Note: the PDK is modified. The flow below ran on ASAP7 with modified .lib files, in which the cells' delays, pin capacitances and power were randomly rescaled. The results are therefore not those of the original ASAP7. The other PDK files (.lef, .gds, wire RC) are unchanged.

### src/rtl/crap_round_ctrl_if.sv
// crap_round_ctrl_if: dice inputs, roll enable, display and indicator signals of the craps round sequencer
interface crap_round_ctrl_if;
  logic [3:0] dice1, dice2, sum, point;
  logic roll_en, sum_valid, point_valid, Press, Win, Loose, dice_err;
  modport master(
    input dice1, dice2,
    output roll_en, sum, sum_valid, point, point_valid, Press, Win, Loose, dice_err
  );
  modport slave(
    output dice1, dice2,
    input roll_en, sum, sum_valid, point, point_valid, Press, Win, Loose, dice_err
  );
endinterface

### src/rtl/crap_round_ctrl.sv
// crap_round_ctrl: debounced-button craps round sequencer driving dice roll enable, sum/point display and Win/Loose/Press
module crap_round_ctrl #(
  parameter int DEBOUNCE_CYCLES = 4,
  parameter int ROLL_MIN = 8
) (
  input logic clk,
  input logic reset,
  input logic btn,
  crap_round_ctrl_if.master bus
);
  typedef enum logic [2:0] {IDLE, ROLL, LATCH, EVAL, POINT_WAIT, DONE_WIN, DONE_LOSE} state_t;
  localparam int DW = $clog2(DEBOUNCE_CYCLES + 1);
  localparam int RW = $clog2(ROLL_MIN + 1);
  state_t state, state_n;
  logic s1, s2, btn_db, btn_dq, press, bad, roll_done, win_co, lose_co;
  logic err, sum_v, point_v;
  logic [DW-1:0] db_cnt;
  logic [RW-1:0] roll_cnt;
  logic [3:0] sum_q, point_q;
  assign press = btn_db & ~btn_dq;
  assign bad = bus.dice1 == 4'd0 || bus.dice1 > 4'd6 || bus.dice2 == 4'd0 || bus.dice2 > 4'd6;
  assign roll_done = roll_cnt >= RW'(ROLL_MIN - 1);
  assign win_co = sum_q == 4'd7 || sum_q == 4'd11;
  assign lose_co = sum_q == 4'd2 || sum_q == 4'd3 || sum_q == 4'd12;
  always_ff @(posedge clk) state <= !reset ? IDLE : state_n;
  always_comb begin
    state_n = state;
    case (state)
      IDLE, POINT_WAIT, DONE_WIN, DONE_LOSE: state_n = press ? ROLL : state;
      ROLL: state_n = roll_done && !btn_db ? LATCH : ROLL;
      LATCH: state_n = bad ? ROLL : EVAL;
      EVAL: state_n = !point_v ? (win_co ? DONE_WIN : lose_co ? DONE_LOSE : POINT_WAIT)
                               : (sum_q == point_q ? DONE_WIN : sum_q == 4'd7 ? DONE_LOSE : POINT_WAIT);
      default: state_n = IDLE;
    endcase
  end
  always_ff @(posedge clk) begin
    if (!reset) begin
      s1 <= 1'b0;
      s2 <= 1'b0;
      btn_db <= 1'b0;
      btn_dq <= 1'b0;
      db_cnt <= '0;
      roll_cnt <= '0;
      err <= 1'b0;
      sum_q <= '0;
      sum_v <= 1'b0;
      point_q <= '0;
      point_v <= 1'b0;
    end else begin
      s1 <= btn;
      s2 <= s1;
      btn_dq <= btn_db;
      if (s2 == btn_db) db_cnt <= '0;
      else if (db_cnt == DW'(DEBOUNCE_CYCLES - 1)) begin
        db_cnt <= '0;
        btn_db <= ~btn_db;
      end else db_cnt <= db_cnt + DW'(1);
      roll_cnt <= state != ROLL ? '0 : roll_cnt == RW'(ROLL_MIN) ? roll_cnt : roll_cnt + RW'(1);
      err <= state == LATCH && bad;
      if (state == LATCH) sum_q <= bus.dice1 + bus.dice2;
      sum_v <= state == LATCH ? ~bad : (state != ROLL && state_n == ROLL) ? 1'b0 : sum_v;
      if (state == EVAL && !point_v && state_n == POINT_WAIT) begin
        point_q <= sum_q;
        point_v <= 1'b1;
      end else if ((state == DONE_WIN || state == DONE_LOSE) && press) point_v <= 1'b0;
    end
  end
  assign bus.roll_en = state == ROLL;
  assign bus.Press = state == IDLE || state == POINT_WAIT;
  assign bus.Win = state == DONE_WIN;
  assign bus.Loose = state == DONE_LOSE;
  assign bus.sum = sum_q;
  assign bus.sum_valid = sum_v;
  assign bus.point = point_q;
  assign bus.point_valid = point_v;
  assign bus.dice_err = err;
endmodule

### src/flat_wrapper.sv
// flat-port wrapper written by rule: the top's interface ports become plain ports
module crap_round_ctrl_flat 
#(
  parameter int DEBOUNCE_CYCLES = 4,
  parameter int ROLL_MIN = 8
)
  (clk, reset, btn, bus_dice1, bus_dice2, bus_roll_en, bus_sum, bus_sum_valid, bus_point, bus_point_valid, bus_Press, bus_Win, bus_Loose, bus_dice_err);
  crap_round_ctrl_if bus_i ();
  input logic clk;
  input logic reset;
  input logic btn;
  input wire logic [$bits(bus_i.dice1)-1:0] bus_dice1;
  input wire logic [$bits(bus_i.dice2)-1:0] bus_dice2;
  output wire logic [$bits(bus_i.roll_en)-1:0] bus_roll_en;
  output wire logic [$bits(bus_i.sum)-1:0] bus_sum;
  output wire logic [$bits(bus_i.sum_valid)-1:0] bus_sum_valid;
  output wire logic [$bits(bus_i.point)-1:0] bus_point;
  output wire logic [$bits(bus_i.point_valid)-1:0] bus_point_valid;
  output wire logic [$bits(bus_i.Press)-1:0] bus_Press;
  output wire logic [$bits(bus_i.Win)-1:0] bus_Win;
  output wire logic [$bits(bus_i.Loose)-1:0] bus_Loose;
  output wire logic [$bits(bus_i.dice_err)-1:0] bus_dice_err;
  assign bus_i.dice1 = bus_dice1;
  assign bus_i.dice2 = bus_dice2;
  assign bus_roll_en = bus_i.roll_en;
  assign bus_sum = bus_i.sum;
  assign bus_sum_valid = bus_i.sum_valid;
  assign bus_point = bus_i.point;
  assign bus_point_valid = bus_i.point_valid;
  assign bus_Press = bus_i.Press;
  assign bus_Win = bus_i.Win;
  assign bus_Loose = bus_i.Loose;
  assign bus_dice_err = bus_i.dice_err;
  crap_round_ctrl #(.DEBOUNCE_CYCLES(DEBOUNCE_CYCLES), .ROLL_MIN(ROLL_MIN)) u_core (.clk(clk), .reset(reset), .btn(btn), .bus(bus_i));
endmodule
### config.mk
export PLATFORM = asap7
export DESIGN_NAME = crap_round_ctrl_flat
export DESIGN_NICKNAME = d
export VERILOG_FILES = /design/src/rtl/crap_round_ctrl_if.sv /design/src/rtl/crap_round_ctrl.sv /design/src/flat_wrapper.sv
export SDC_FILE = /design/constraint.sdc
export NUM_CORES = 1
export LEC_CHECK = 0
export BUFFER_PORTS_ARGS = -buffer_cell BUFx2_ASAP7_75t_R
export CAP_MARGIN = 15
export CORE_MARGIN = 2.5
export CORE_UTILIZATION = 55
export CORNER = TC
export CTS_BUF_LIST = BUFx2_ASAP7_75t_R
export DETAILED_ROUTE_END_ITERATION = 6
export PLACE_DENSITY_LB_ADDON = 0.1
export SYNTH_ARGS = -nofsm -noshare
export SYNTH_HDL_FRONTEND = slang
export SYNTH_SLANG_ARGS = --single-unit
export TC_NLDM_LIB_FILES = /design/modified/asap7sc7p5t_AO_RVT_TT_nldm_211120.lib /design/modified/asap7sc7p5t_INVBUF_RVT_TT_nldm_220122.lib /design/modified/asap7sc7p5t_OA_RVT_TT_nldm_211120.lib /design/modified/asap7sc7p5t_SIMPLE_RVT_TT_nldm_211120.lib /design/modified/asap7sc7p5t_SEQ_RVT_TT_nldm_220123.lib
### constraint.sdc
# times in ps, capacitances in fF
create_clock -name clk -period 345 [get_ports clk]
set_clock_uncertainty 5 [all_clocks]
set_input_delay 69 -clock clk [delete_from_list [all_inputs] [get_ports clk]]
set_output_delay 69 -clock clk [all_outputs]
set_load 2 [all_outputs]
### asap7_excerpts/config.mk
# Some lines of asap7/config.mk
# The design's config.mk overrides what is set with ?=.
export DONT_USE_CELLS          = *x1p*_ASAP7* *xp*_ASAP7*
export DONT_USE_CELLS          += SDF* ICG*
export PLACE_DENSITY ?= 0.60
export MIN_ROUTING_LAYER       ?= M2
export MIN_CLK_ROUTING_LAYER   ?= M4
export MAX_ROUTING_LAYER       ?= M7
### asap7_excerpts/tech.lef
# Some lines of asap7/lef/asap7_tech_1x_201209.lef
LAYER M1
  TYPE ROUTING ;
  DIRECTION VERTICAL ;
  PITCH 0.036 ;
  WIDTH 0.018 ;
END M1
LAYER M2
  TYPE ROUTING ;
  DIRECTION HORIZONTAL ;
  WIDTH 0.018 ;
  PITCH 0.045 0.036 ;
END M2
LAYER M3
  TYPE ROUTING ;
  DIRECTION VERTICAL ;
  PITCH 0.036 ;
  WIDTH 0.018 ;
END M3
LAYER M4
  TYPE ROUTING ;
  DIRECTION HORIZONTAL ;
  PITCH 0.048 ;
  WIDTH 0.024 ;
END M4
LAYER M5
  TYPE ROUTING ;
  DIRECTION VERTICAL ;
  PITCH 0.048 ;
  WIDTH 0.024 ;
END M5
LAYER M6
  TYPE ROUTING ;
  DIRECTION HORIZONTAL ;
  PITCH 0.064 ;
  WIDTH 0.032 ;
END M6
LAYER M7
  TYPE ROUTING ;
  DIRECTION VERTICAL ;
  PITCH 0.064 ;
  WIDTH 0.032 ;
  TYPE ROUTING ;
  DIRECTION VERTICAL ;
END M7
# Some lines of asap7/lef/asap7sc7p5t_28_R_1x_220121a.lef
SITE asap7sc7p5t
  CLASS CORE ;
  SIZE 0.054 BY 0.270 ;
END asap7sc7p5t
### asap7_excerpts/setRC.tcl
# Some lines of asap7/setRC.tcl
# kohm/um and fF/um, for estimates until the routed wires are extracted.
set_layer_rc -layer M2 -resistance 4.62311E-02 -capacitance 1.84542E-01
set_layer_rc -layer M3 -resistance 3.63251E-02 -capacitance 1.53955E-01
set_layer_rc -layer M4 -resistance 2.03083E-02 -capacitance 1.89434E-01
set_layer_rc -layer M5 -resistance 1.93005E-02 -capacitance 1.71593E-01
set_layer_rc -layer M6 -resistance 1.18619E-02 -capacitance 1.76146E-01
set_layer_rc -layer M7 -resistance 1.25311E-02 -capacitance 1.47030E-01
set_wire_rc -signal -resistance 3.23151E-02 -capacitance 1.73323E-01
set_wire_rc -clock -resistance 5.13971E-02 -capacitance 1.44549E-01
### asap7_excerpts/modified/cells.lib
/* modified .lib: these are not the original PDK's values */
/* An excerpt, not the whole library; the values are the modified ones that the flow read. It holds,
   for a selection of cell families, the type with the most total area after synthesis of the first
   run. It also covers part of the worst setup path after layout of the first run. Delay tables are
   given for some arcs of that path, cut to the rows and columns near its slews and loads. Further
   tables are examples, with their first few index points only. All files have the units and
   conditions of the first. Everything else is left out. */
/* /design/modified/asap7sc7p5t_AO_RVT_TT_nldm_211120.lib (modified) */
library (asap7sc7p5t_AO_RVT_TT_nldm_211120) {
  delay_model : table_lookup;
  capacitive_load_unit (1,ff);
  leakage_power_unit : "1pW";
  time_unit : "1ps";
  voltage_unit : "1V";
  input_threshold_pct_fall : 50;
  input_threshold_pct_rise : 50;
  nom_voltage : 0.7;
  output_threshold_pct_fall : 50;
  output_threshold_pct_rise : 50;
  slew_lower_threshold_pct_fall : 10;
  slew_lower_threshold_pct_rise : 10;
  slew_upper_threshold_pct_fall : 90;
  slew_upper_threshold_pct_rise : 90;
  lu_table_template (delay_template_7x7_x1) {
    variable_1 : input_net_transition;
    variable_2 : total_output_net_capacitance;
  }
  cell (AO21x1_ASAP7_75t_R) {
    area : 0.08748;
    leakage_power () {
      value : 149.24;
    }
    pin (Y) {
      direction : output;
      function : "(A1 * A2) + (B)";
      timing () {
        related_pin : "A1";
        timing_sense : positive_unate;
        timing_type : combinational;
        cell_rise (delay_template_7x7_x1) {
          index_1 ("5, 10");
          index_2 ("0.72, 1.44, 2.88");
          values ( \
            "17.6699, 21.1381, 27.4401", \
            "18.844, 22.3105, 28.6067" \
          );
        }
      }
    }
    pin (A1) {
      direction : input;
      capacitance : 0.622748;
    }
    pin (A2) {
      direction : input;
      capacitance : 0.638422;
    }
    pin (B) {
      direction : input;
      capacitance : 0.639225;
    }
  }
}
/* /design/modified/asap7sc7p5t_INVBUF_RVT_TT_nldm_220122.lib (modified) */
library (asap7sc7p5t_INVBUF_RVT_TT_nldm_211120) {
  lu_table_template (delay_template_7x7_x1) {
    variable_1 : input_net_transition;
    variable_2 : total_output_net_capacitance;
  }
  cell (BUFx2_ASAP7_75t_R) {
    area : 0.0729;
    pin (Y) {
      direction : output;
      function : "A";
      timing () {
        related_pin : "A";
        timing_sense : positive_unate;
        timing_type : combinational;
        cell_rise (delay_template_7x7_x1) {
          index_1 ("20, 40, 80");
          index_2 ("1.44, 2.88");
          values ( \
            "26.6492, 30.618", \
            "33.1549, 37.248", \
            "41.9706, 46.1856" \
          );
        }
      }
    }
    pin (A) {
      direction : input;
      capacitance : 0.560993;
    }
  }
  cell (BUFx6f_ASAP7_75t_R) {
    area : 0.1458;
    leakage_power () {
      value : 646.65;
    }
    pin (Y) {
      direction : output;
      function : "A";
    }
    pin (A) {
      direction : input;
      capacitance : 1.26301;
    }
  }
  cell (INVx1_ASAP7_75t_R) {
    area : 0.04374;
    leakage_power () {
      value : 63.9485;
    }
    pin (Y) {
      direction : output;
      function : "!A";
    }
    pin (A) {
      direction : input;
      capacitance : 0.8617;
    }
  }
  cell (INVx4_ASAP7_75t_R) {
    area : 0.08748;
    pin (Y) {
      direction : output;
      function : "!A";
      timing () {
        related_pin : "A";
        timing_sense : negative_unate;
        timing_type : combinational;
        cell_rise (delay_template_7x7_x1) {
          index_1 ("40, 80, 160");
          index_2 ("2.88, 5.76");
          values ( \
            "17.508, 23.6416", \
            "23.5555, 31.9618", \
            "31.7613, 43.5179" \
          );
        }
      }
    }
    pin (A) {
      direction : input;
      capacitance : 3.24767;
    }
  }
}
/* /design/modified/asap7sc7p5t_OA_RVT_TT_nldm_211120.lib (modified) */
library (asap7sc7p5t_OA_RVT_TT_nldm_211120) {
  lu_table_template (delay_template_7x7_x1) {
    variable_1 : input_net_transition;
    variable_2 : total_output_net_capacitance;
  }
  cell (OA211x2_ASAP7_75t_R) {
    area : 0.11664;
    leakage_power () {
      value : 358.088;
    }
    pin (Y) {
      direction : output;
      function : "(A1 * B * C) + (A2 * B * C)";
      timing () {
        related_pin : "A1";
        timing_sense : positive_unate;
        timing_type : combinational;
        cell_rise (delay_template_7x7_x1) {
          index_1 ("5, 10, 20");
          index_2 ("1.44, 2.88, 5.76");
          values ( \
            "20.0579, 23.25, 28.5796", \
            "21.1322, 24.3283, 29.6515", \
            "23.492, 26.6766, 31.9841" \
          );
        }
      }
    }
    pin (A1) {
      direction : input;
      capacitance : 0.488092;
    }
    pin (A2) {
      direction : input;
      capacitance : 0.516908;
    }
    pin (B) {
      direction : input;
      capacitance : 0.393812;
    }
    pin (C) {
      direction : input;
      capacitance : 0.404454;
    }
  }
}
/* /design/modified/asap7sc7p5t_SIMPLE_RVT_TT_nldm_211120.lib (modified) */
library (asap7sc7p5t_SIMPLE_RVT_TT_nldm_211120) {
  lu_table_template (delay_template_7x7_x1) {
    variable_1 : input_net_transition;
    variable_2 : total_output_net_capacitance;
  }
  power_lut_template (power_template_7x7_x1) {
    variable_1 : input_transition_time;
    variable_2 : total_output_net_capacitance;
  }
  cell (AND3x1_ASAP7_75t_R) {
    area : 0.08748;
    leakage_power () {
      value : 219.657;
    }
    pin (Y) {
      direction : output;
      function : "(A * B * C)";
      internal_power () {
        related_pin : "C";
        rise_power (power_template_7x7_x1) {
          index_1 ("5, 10, 20");
          index_2 ("0.72, 1.44, 2.88");
          values ( \
            "0.106726, 0.111382, 0.116386", \
            "0.103217, 0.107659, 0.112693", \
            "0.0980426, 0.102073, 0.104574" \
          );
        }
      }
    }
    pin (A) {
      direction : input;
      capacitance : 0.572062;
    }
    pin (B) {
      direction : input;
      capacitance : 0.536425;
    }
    pin (C) {
      direction : input;
      capacitance : 0.535721;
    }
  }
  cell (AND3x2_ASAP7_75t_R) {
    area : 0.10206;
    pin (Y) {
      direction : output;
      function : "(A * B * C)";
      timing () {
        related_pin : "A";
        timing_sense : positive_unate;
        timing_type : combinational;
        cell_rise (delay_template_7x7_x1) {
          index_1 ("20, 40");
          index_2 ("2.88, 5.76");
          values ( \
            "34.2223, 41.0246", \
            "39.7548, 46.5686" \
          );
        }
      }
    }
    pin (A) {
      direction : input;
      capacitance : 0.572744;
    }
    pin (B) {
      direction : input;
      capacitance : 0.534281;
    }
    pin (C) {
      direction : input;
      capacitance : 0.566591;
    }
  }
  cell (FAx1_ASAP7_75t_R) {
    area : 0.20412;
    leakage_power () {
      value : 235.53;
    }
    pin (CON) {
      direction : output;
      function : "(!A * !B) + (!A * !CI) + (!B * !CI)";
      timing () {
        related_pin : "A";
        timing_sense : negative_unate;
        timing_type : combinational;
        cell_rise (delay_template_7x7_x1) {
          index_1 ("5, 10");
          index_2 ("0.72, 1.44, 2.88");
          values ( \
            "21.3722, 27.6417, 40.1121", \
            "23.1525, 29.4818, 41.9368" \
          );
        }
      }
    }
    pin (SN) {
      direction : output;
      function : "(A * B * !CI) + (A * !B * CI) + (!A * B * CI) + (!A * !B * !CI)";
    }
    pin (A) {
      direction : input;
      capacitance : 2.59428;
    }
    pin (B) {
      direction : input;
      capacitance : 2.83533;
    }
    pin (CI) {
      direction : input;
      capacitance : 2.12213;
    }
  }
  cell (NAND2x1_ASAP7_75t_R) {
    area : 0.08748;
    leakage_power () {
      value : 119.519;
    }
    pin (Y) {
      direction : output;
      function : "(!A) + (!B)";
      timing () {
        related_pin : "A";
        timing_sense : negative_unate;
        timing_type : combinational;
        cell_rise (delay_template_7x7_x1) {
          index_1 ("5, 10");
          index_2 ("0.72, 1.44, 2.88");
          values ( \
            "13.4902, 17.3437, 24.8596", \
            "15.7203, 19.7002, 27.1911" \
          );
        }
      }
    }
    pin (A) {
      direction : input;
      capacitance : 1.34665;
    }
    pin (B) {
      direction : input;
      capacitance : 1.34685;
    }
  }
  cell (NOR2x1_ASAP7_75t_R) {
    area : 0.08748;
    leakage_power () {
      value : 93.5516;
    }
    pin (Y) {
      direction : output;
      function : "(!A * !B)";
      timing () {
        related_pin : "A";
        timing_sense : negative_unate;
        timing_type : combinational;
        cell_rise (delay_template_7x7_x1) {
          index_1 ("5, 10, 20");
          index_2 ("0.72, 1.44");
          values ( \
            "10.5406, 13.727", \
            "12.2483, 15.4599", \
            "14.9596, 18.5332" \
          );
        }
      }
    }
    pin (A) {
      direction : input;
      capacitance : 1.39189;
    }
    pin (B) {
      direction : input;
      capacitance : 1.41388;
    }
  }
  cell (OR2x2_ASAP7_75t_R) {
    area : 0.08748;
    leakage_power () {
      value : 160.699;
    }
    pin (Y) {
      direction : output;
      function : "(A) + (B)";
      timing () {
        related_pin : "A";
        timing_sense : positive_unate;
        timing_type : combinational;
        cell_rise (delay_template_7x7_x1) {
          index_1 ("5, 10, 20");
          index_2 ("1.44, 2.88");
          values ( \
            "17.7556, 20.9932", \
            "19.4486, 22.7015", \
            "22.6801, 25.891" \
          );
        }
      }
    }
    pin (A) {
      direction : input;
      capacitance : 0.516851;
    }
    pin (B) {
      direction : input;
      capacitance : 0.531179;
    }
  }
  cell (XNOR2x2_ASAP7_75t_R) {
    area : 0.16038;
    leakage_power () {
      value : 293.306;
    }
    pin (Y) {
      direction : output;
      function : "(A * B) + (!A * !B)";
      timing () {
        related_pin : "A";
        timing_sense : positive_unate;
        timing_type : combinational;
        when : "B";
        cell_rise (delay_template_7x7_x1) {
          index_1 ("5, 10");
          index_2 ("1.44, 2.88");
          values ( \
            "17.8753, 20.892", \
            "18.8178, 21.8341" \
          );
        }
      }
      internal_power () {
        related_pin : "B";
        when : "!A";
        rise_power (power_template_7x7_x1) {
          index_1 ("5, 10");
          index_2 ("1.44, 2.88, 5.76");
          values ( \
            "0.548454, 0.557232, 0.565859", \
            "0.54402, 0.552434, 0.560745" \
          );
        }
      }
    }
    pin (A) {
      direction : input;
      capacitance : 1.3909;
    }
    pin (B) {
      direction : input;
      capacitance : 1.3447;
    }
  }
}
/* /design/modified/asap7sc7p5t_SEQ_RVT_TT_nldm_220123.lib (modified) */
library (asap7sc7p5t_SEQ_RVT_TT_nldm_220123) {
  lu_table_template (delay_template_7x7) {
    variable_1 : input_net_transition;
    variable_2 : total_output_net_capacitance;
  }
  power_lut_template (passive_power_template_7x1) {
    variable_1 : input_transition_time;
  }
  cell (DFFHQNx1_ASAP7_75t_R) {
    area : 0.2916;
    leakage_power () {
      value : 362.984;
    }
    pin (QN) {
      direction : output;
      function : "IQN";
      timing () {
        related_pin : "CLK";
        timing_sense : non_unate;
        timing_type : rising_edge;
        cell_fall (delay_template_7x7) {
          index_1 ("40, 80");
          index_2 ("2.88, 5.76, 11.52");
          values ( \
            "54.9699, 64.7911, 81.1038", \
            "61.0853, 70.9125, 87.2184" \
          );
        }
      }
    }
    pin (CLK) {
      direction : input;
      capacitance : 0.488978;
      internal_power () {
        when : "(!D * !QN)";
        fall_power (passive_power_template_7x1) {
          index_1 ("5, 10, 20");
          values ( \
            "0.77468, 0.770047, 0.762083" \
          );
        }
      }
    }
    pin (D) {
      direction : input;
      capacitance : 0.575587;
    }
    ff (IQN,IQNN) {
      clocked_on : "CLK";
      next_state : "!D";
    }
  }
}
# results with the modified .lib
; ---- The excerpt's cells in the synthesized netlist of the first run
[synth_cells_by_type]
columns = cell_type, n, total_area_um2
row1 = DFFHQNx1, 25, 7.290
row2 = XNOR2x2, 7, 1.123
row3 = AND3x1, 12, 1.050
row4 = INVx1, 17, 0.744
row5 = NAND2x1, 8, 0.700
row6 = OA211x2, 6, 0.700
row7 = BUFx6f, 4, 0.583
row8 = AO21x1, 5, 0.437
row9 = NOR2x1, 5, 0.437
row10 = FAx1, 2, 0.408
row11 = OR2x2, 4, 0.350
row12 = AND3x2, 1, 0.102
row13 = INVx4, 1, 0.087
row14 = BUFx2, 1, 0.073
row15 = types not in the excerpt (26), 61, 7.319
row16 = all cells, 159, 21.403

; ---- Cell delays on the worst setup path of the routed design of the first run
; Loads are pin plus wire capacitance. Wire resistance can move a delay away from a plain table lookup.
[layout_path_start]
path_type = register to output
launch_clock_arrival_ps = 62.4
[layout_arcs]
columns = cell_type, arc, edge_in_out, input_wire_delay_ps, input_slew_ps, output_load_fF, arc_delay_ps
row1 = DFFHQNx1, CLK->QN, rise->fall, 0.0, 53.9, 7.86, 72.5
row2 = INVx4, A->Y, fall->rise, 0.6, 55.1, 5.19, 25.2
row3 = AND3x2, A->Y, rise->rise, 0.6, 30.3, 5.40, 42.9
row4 = BUFx2, A->Y, rise->rise, 0.3, 32.4, 2.25, 32.8
[layout_path_end]
t_arrival_ps = 237.5
required_time_ps = 271.0
slack_ps = 33.5

# results with the modified .lib
==> results of run 1 <==
==> routing by layer <==
metal	routed length (um)	vias up	track usage, %	part of all wire, %
M1	-	555	-	-
M5	14	0	1.02	3.8
M3	183	50	7.45	50
M7	0	-	0	0
M6	0	0	0	0
M2	124	705	6.35	34
M4	42	18	2.73	12
==> registers in the layout, summed over array words and instances, names as in the netlist, 3 cells and up <==
signal	cells
u_core.bus.sum	4
u_core.bus.point	4
u_core.db_cnt	3
u_core.roll_cnt	4
u_core.state	3
==> cells by family after synthesis <==
family | Yosys count | synth area share, %
adder cells (fa/ha/maj) | 2 | 1.91
buffers and inverters | 34 | 12.9
AO/OA/AOI/OAI | 23 | 11.8
AND/OR/NAND/NOR | 63 | 30.3
flip-flops | 25 | 34.1
XOR/XNOR | 12 | 8.99
==> where the power goes <==
group	leakage, nW	switching, mW	internal [mW]	total, mW
clock	0.387	0.0266	0.00889	0.0355
combinational	27.6	0.00637	0.00565	0.0121
sequential	8.66	0.000368	0.115	0.115
==> final cells by class <==
class / count / area, um^2 / area share [%]
Sequential cell: 25 / 7.29 / 31.3
Clock buffer: 3 / 0.219 / 0.938
Multi-Input combinational cell: 100 / 11.3 / 48.7
Tap cell: 44 / 1.28 / 5.50
Clock inverter: 1 / 0.0583 / 0.250
Inverter: 22 / 1.12 / 4.82
Timing Repair Buffer: 27 / 2.00 / 8.57
==> stage by stage <==
stage	power [mW]	setup slack [ps]	cell area [um^2]	instances	hold slack, ps
2_1_floorplan	0.129	75.4	21.4	159	38.6
3_3_place_gp	0.133	34.8	23.0	218	41.3
3_5_place_dp	0.133	31.2	23.0	218	42.1
4_1_cts	0.164	33.2	23.3	222	16.9
5_1_grt	0.167	25.2	23.3	222	12.5
6_report	0.163	33.5	23.3	222	17.1
==> path summary, 6_finish.rpt <==
check,depth (start not counted),slack (ps),endpoint,startpoint
max,3,34,bus_roll_en,u_core.state[0]
min,2,17,u_core.s1,btn
max reg2reg,6,42,u_core.bus.point[3],u_core.state[0]
min reg2reg,1,40,u_core.s2,u_core.s1
==> layout by cell type (no fill, tap or decap) <==
cell | synthesis | routed
AND5x2 | 1 | 1
AOI22x1 | 1 | 1
OAI21x1 | 2 | 2
OA21x2 | 1 | 1
XNOR2x2 | 7 | 7
BUFx3 | 4 | 2
INVx5 | 1 | 1
AND3x2 | 1 | 1
DFFHQNx1 | 25 | 25
AOI21x1 | 3 | 3
AND4x2 | 2 | 2
XOR2x2 | 5 | 5
NOR2x1 | 5 | 5
OR2x2 | 4 | 4
AO21x1 | 5 | 5
NAND3x2 | 1 | 1
AND4x1 | 6 | 6
OAI22x1 | 1 | 1
AND5x1 | 1 | 1
FAx1 | 2 | 2
NOR3x1 | 2 | 2
OR2x6 | 1 | 1
INVx4 | 1 | 1
OR3x1 | 4 | 4
NAND2x1 | 8 | 8
OR4x2 | 1 | 1
AO21x2 | 4 | 4
OR5x2 | 1 | 1
INVx3 | 1 | 1
INVx2 | 2 | 3
AND2x2 | 11 | 11
OR4x1 | 1 | 1
BUFx2 | 1 | 28
OA211x2 | 6 | 6
NAND2x2 | 1 | 1
INVx1 | 17 | 17
AND3x1 | 12 | 12
==> worst max-delay path: cells and delay by family, from the launching register on <==
family | cells | cell delay (ps)
AND/OR/NAND/NOR | 1 | 43
flip-flops | 1 | 73
buffers and inverters | 2 | 58
==> impl_metrics.json, run 1 <==
{
  "synth_commonest_cells": "DFFHQNx1, INVx1, AND3x1, AND2x2, NAND2x1",
  "grt_overflow_total": 0,
  "yosysSeqAreaShare_pct": 34.1,
  "place.gp.congestion": 0.483,
  "finalCriticalPeriod_ps": 311,
  "fillers": 217,
  "synth_cells": 159,
  "cellPowerDensity_nw_per_um2": 6990,
  "fin_nets": 192,
  "grt_usage_pct": 3.60,
  "clk_path_buf_depth": 2,
  "vias": 1328,
  "clkTransAtPathRegs_ps": 54,
  "dp.final_hpwl_um": 301,
  "synth.top_cell.area_share_pct": 34.1,
  "startpoint_type": "flop",
  "timing.final.crit_share_pct": 90.3,
  "first_iter_violations": 16,
  "rows": 22,
  "relSlewSlack_pct": 71.0,
  "async_flop_share_pct": 0,
  "dr.pass1.iters": 2,
  "tightest_slew_ps": 92.8,
  "power.leakage_nw": 36.6,
  "die_w_um": 11.2,
  "die_h_um": 11.2,
  "hold_path.class": "in -> reg",
  "required_ps": 271,
  "cts_resized": 0,
  "report.final.slew_viol_count": 0,
  "antenna_cells": 0,
  "port_buffers": 25,
  "max_cap_viol_count": 0,
  "synth.net_count": 172,
  "final_core_utilization_pct": 63.8,
  "syn2layout_area_growth_pct": 8.93,
  "setup_tns_ps": 0,
  "synth_area_leaders": "DFFHQNx1, XNOR2x2, AND3x1",
  "wire_per_inst_um": 1.64,
  "ys_warn_count": 1,
  "drive_gt1_share_pct": 46.6,
  "grt_pass1_vias": 1299,
  "synth_most_common_cell": "DFFHQNx1",
  "grt_pass1_wl_um": 581,
  "die-area_um2": 126,
  "drcViolationCount": 0,
  "postCtsSetupBuffers": 0,
  "cts_root_buf": "BUFx2",
  "status": "finished, final reports clean",
  "via_per_inst": 5.98,
  "yosys.cell_types.count": 40,
  "cts_tree": "done",
  "core_um2": 36.6,
  "setup_viol": 0,
  "wl_um": 364,
  "synthesis.area_um2": 21.4,
  "slowest_stage": "DFFHQNx1",
  "cts_max_level": 1,
  "clock_latency_ps": 63,
  "cts-hold-fix-buffers": 0,
  "max_freq_mhz": 3210,
  "numClockSinks": 25,
  "worstPathArrival_ps": 237,
  "avgSynthCellArea_um2": 0.135,
  "path_cells": "INVx4, AND3x2, BUFx2",
  "grt_max_degree": 25,
  "rsz0062_at_grt": "false",
  "cpPeakStageDelay_ps": 73,
  "cts_made_buffers": 3,
  "start_util_pct": 58.5,
  "boundaryPins": 26,
  "endpoint_kind": "output pin",
  "finalHoldViolCount": 0,
  "ir_drop_uv": 1920,
  "ant_nets": 0,
  "netlist.top_cell.by_area": "DFFHQNx1",
  "synth-seq-cells": 25,
  "critPathKind": "reg -> out",
  "synthFlopType": "DFFHQNx1",
  "cp_max_fo": 6
}
Power figures use the tool's default switching activity.
==> inputs of run 2 (changes only) <==
Settings changed: CORE_MARGIN 2.5 to 1.
# results with the modified .lib
==> run 2 against run 1 <==
Compared with the run above: sequential share of layout area rose by 0.078 points; setup slack got worse by 4.0 ps; fmax fell by 1.3%; non-clock buffer count fell by 1.
==> impl_metrics.json, run 2 (synthesis gave the netlist of run 1 again) <==
{
  "timing.final.crit_share_pct": 91.4,
  "power.leakage_nw": 36.4,
  "dp.cells": 217,
  "report.final.slew_viol_count": 0,
  "hold_path.class": "in -> reg",
  "boundaryPins": 26,
  "dp.final_hpwl_um": 268,
  "wl_um": 330,
  "drive_gt1_share_pct": 46.3,
  "cts_tree": "done",
  "first_iter_violations": 16,
  "startpoint_type": "flop",
  "cpLargestDelayFamily": "flip-flops",
  "cellPowerDensity_nw_per_um2": 7160,
  "rows": 22,
  "die_w_um": 8.24,
  "dr.pass1.iters": 2,
  "clock_latency_ps": 64,
  "critPathKind": "reg -> out",
  "final_cells": 221,
  "grt_max_degree": 25,
  "setup_viol": 0,
  "seq_power_share_pct": 69.4,
  "grt_usage_pct": 6.39,
  "setup_tns_ps": 0,
  "path_cells": "INVx4, AND3x2, BUFx2",
  "cts-hold-fix-buffers": 0,
  "ir_drop_uv": 2570,
  "final_common_cell": "BUFx2",
  "multi_input_area_um2": 11.3,
  "fillers": 226,
  "status": "finished, final reports clean",
  "required_ps": 271,
  "port_buffers": 25,
  "holdPathEnd": "u_core.s1",
  "dp_slack_ps": 29.7,
  "internal_power_mw": 0.131,
  "postCtsSetupBuffers": 0,
  "fin_nets": 191,
  "slowest_stage": "DFFHQNx1",
  "syn2layout_area_growth_pct": 8.65,
  "place.gp.congestion": 0.514,
  "tightest_slew_ps": 92.3,
  "clk_path_buf_depth": 2,
  "cts_resized": 0,
  "hold_depth": 2,
  "r2r-end": "u_core.bus.point[3]",
  "start_util_pct": 58.0,
  "grt_overflow_total": 0,
  "wire_per_inst_um": 1.49,
  "drcViolationCount": 0,
  "regToRegStartpoint": "u_core.state[0]",
  "min-delay-start": "btn",
  "worstPathArrival_ps": 241,
  "total_power_mw": 0.166,
  "die_h_um": 8.24,
  "finalHoldViolCount": 0,
  "p_switching_mw": 0.0359,
  "grt_pass1_vias": 1370,
  "core_um2": 36.9,
  "relSlewSlack_pct": 71.1,
  "critPathBufInv": 2,
  "reg2regPathDepth": 6,
  "finalCriticalPeriod_ps": 315,
  "ant_nets": 0,
  "cts_root_buf": "BUFx2",
  "seq_area_um2": 7.29,
  "vias": 1325,
  "max_freq_mhz": 3170,
  "max_cap_viol_count": 0,
  "cts_made_buffers": 3,
  "cp_max_fo": 7,
  "setup_ws_ps": 29.5,
  "final_cell_mix": "BUFx2, DFFHQNx1, INVx1",
  "antenna_cells": 0,
  "clkTransAtPathRegs_ps": 59,
  "grt_pass1_wl_um": 564,
  "endpoint_kind": "output pin",
  "p_sw_share_pct": 21.6,
  "cpPeakStageDelay_ps": 76,
  "clkPwrFrac_pct": 23.3,
  "numClockSinks": 25,
  "via_per_inst": 6.00,
  "die-area_um2": 67.9,
  "r2r_setup_slack_ps": 36,
  "rsz0062_at_grt": "false",
  "cts_max_level": 1,
  "comb_power_share_pct": 7.3
}
-- run 2: power by group through the flow --
stage / Sequential, mW / Clock, mW / Combinational [mW]
6_report: 0.116 / 0.0388 / 0.0121
5_1_grt: 0.116 / 0.0417 / 0.0128
4_1_cts: 0.116 / 0.0392 / 0.0122
3_5_place_dp: 0.121 / 0 / 0.0122
3_3_place_gp: 0.121 / 0 / 0.0120
2_1_floorplan: 0.121 / 0 / 0.00816
-- run 2: worst max path at each step --
stage,start,endpoint,cells past startpoint,slack [ps]
2_1_floorplan,u_core.state[1],u_core.bus.point[0],7,75
3_3_place_gp,bus_dice1[1],u_core.bus.point[3],7,35
3_5_place_dp,bus_dice1[1],u_core.bus.point[0],7,30
4_1_cts,u_core.state[0],bus_roll_en,3,29
5_1_grt,u_core.state[0],bus_roll_en,3,19
6_report,u_core.state[0],bus_roll_en,3,30
-- run 2: final cells by class --
cell class,count,share of cell area [%]
Tap cell,44,5.52
Clock inverter,1,0.376
Clock buffer,3,0.940
Sequential cell,25,31.3
Inverter,22,4.83
Multi-Input combinational cell,100,48.8
Timing Repair Buffer,26,8.21
-- run 2: through the flow --
step	area (um^2)	hold WS (ps)	util [%]
3_3_place_gp	22.9	39.4	62.2
2_1_floorplan	21.4	38.6	-
3_5_place_dp	22.9	40.0	62.2
5_1_grt	23.3	12.2	63.0
6_report	23.3	15.9	63.0
4_1_cts	23.3	16.0	63.0
-- run 2: worst reg2reg max path: cells and delay by family, from the launching register on --
family | cells | stage delay (ps)
compound gates | 1 | 19
flops | 1 | 78
simple gates | 5 | 199
-- run 2: layer usage --
layer / part of all wire [%] / vias to the layer above / GRT usage, % / routed length [um]
M3: 45 / 50 / 12.7 / 150
M6: 0 / 0 / 0 / 0
M7: 0 / - / 0 / 0
M5: 5.5 / 0 / 2.32 / 18
M1: - / 553 / - / -
M4: 7.3 / 16 / 1.97 / 24
M2: 41 / 706 / 14.1 / 136
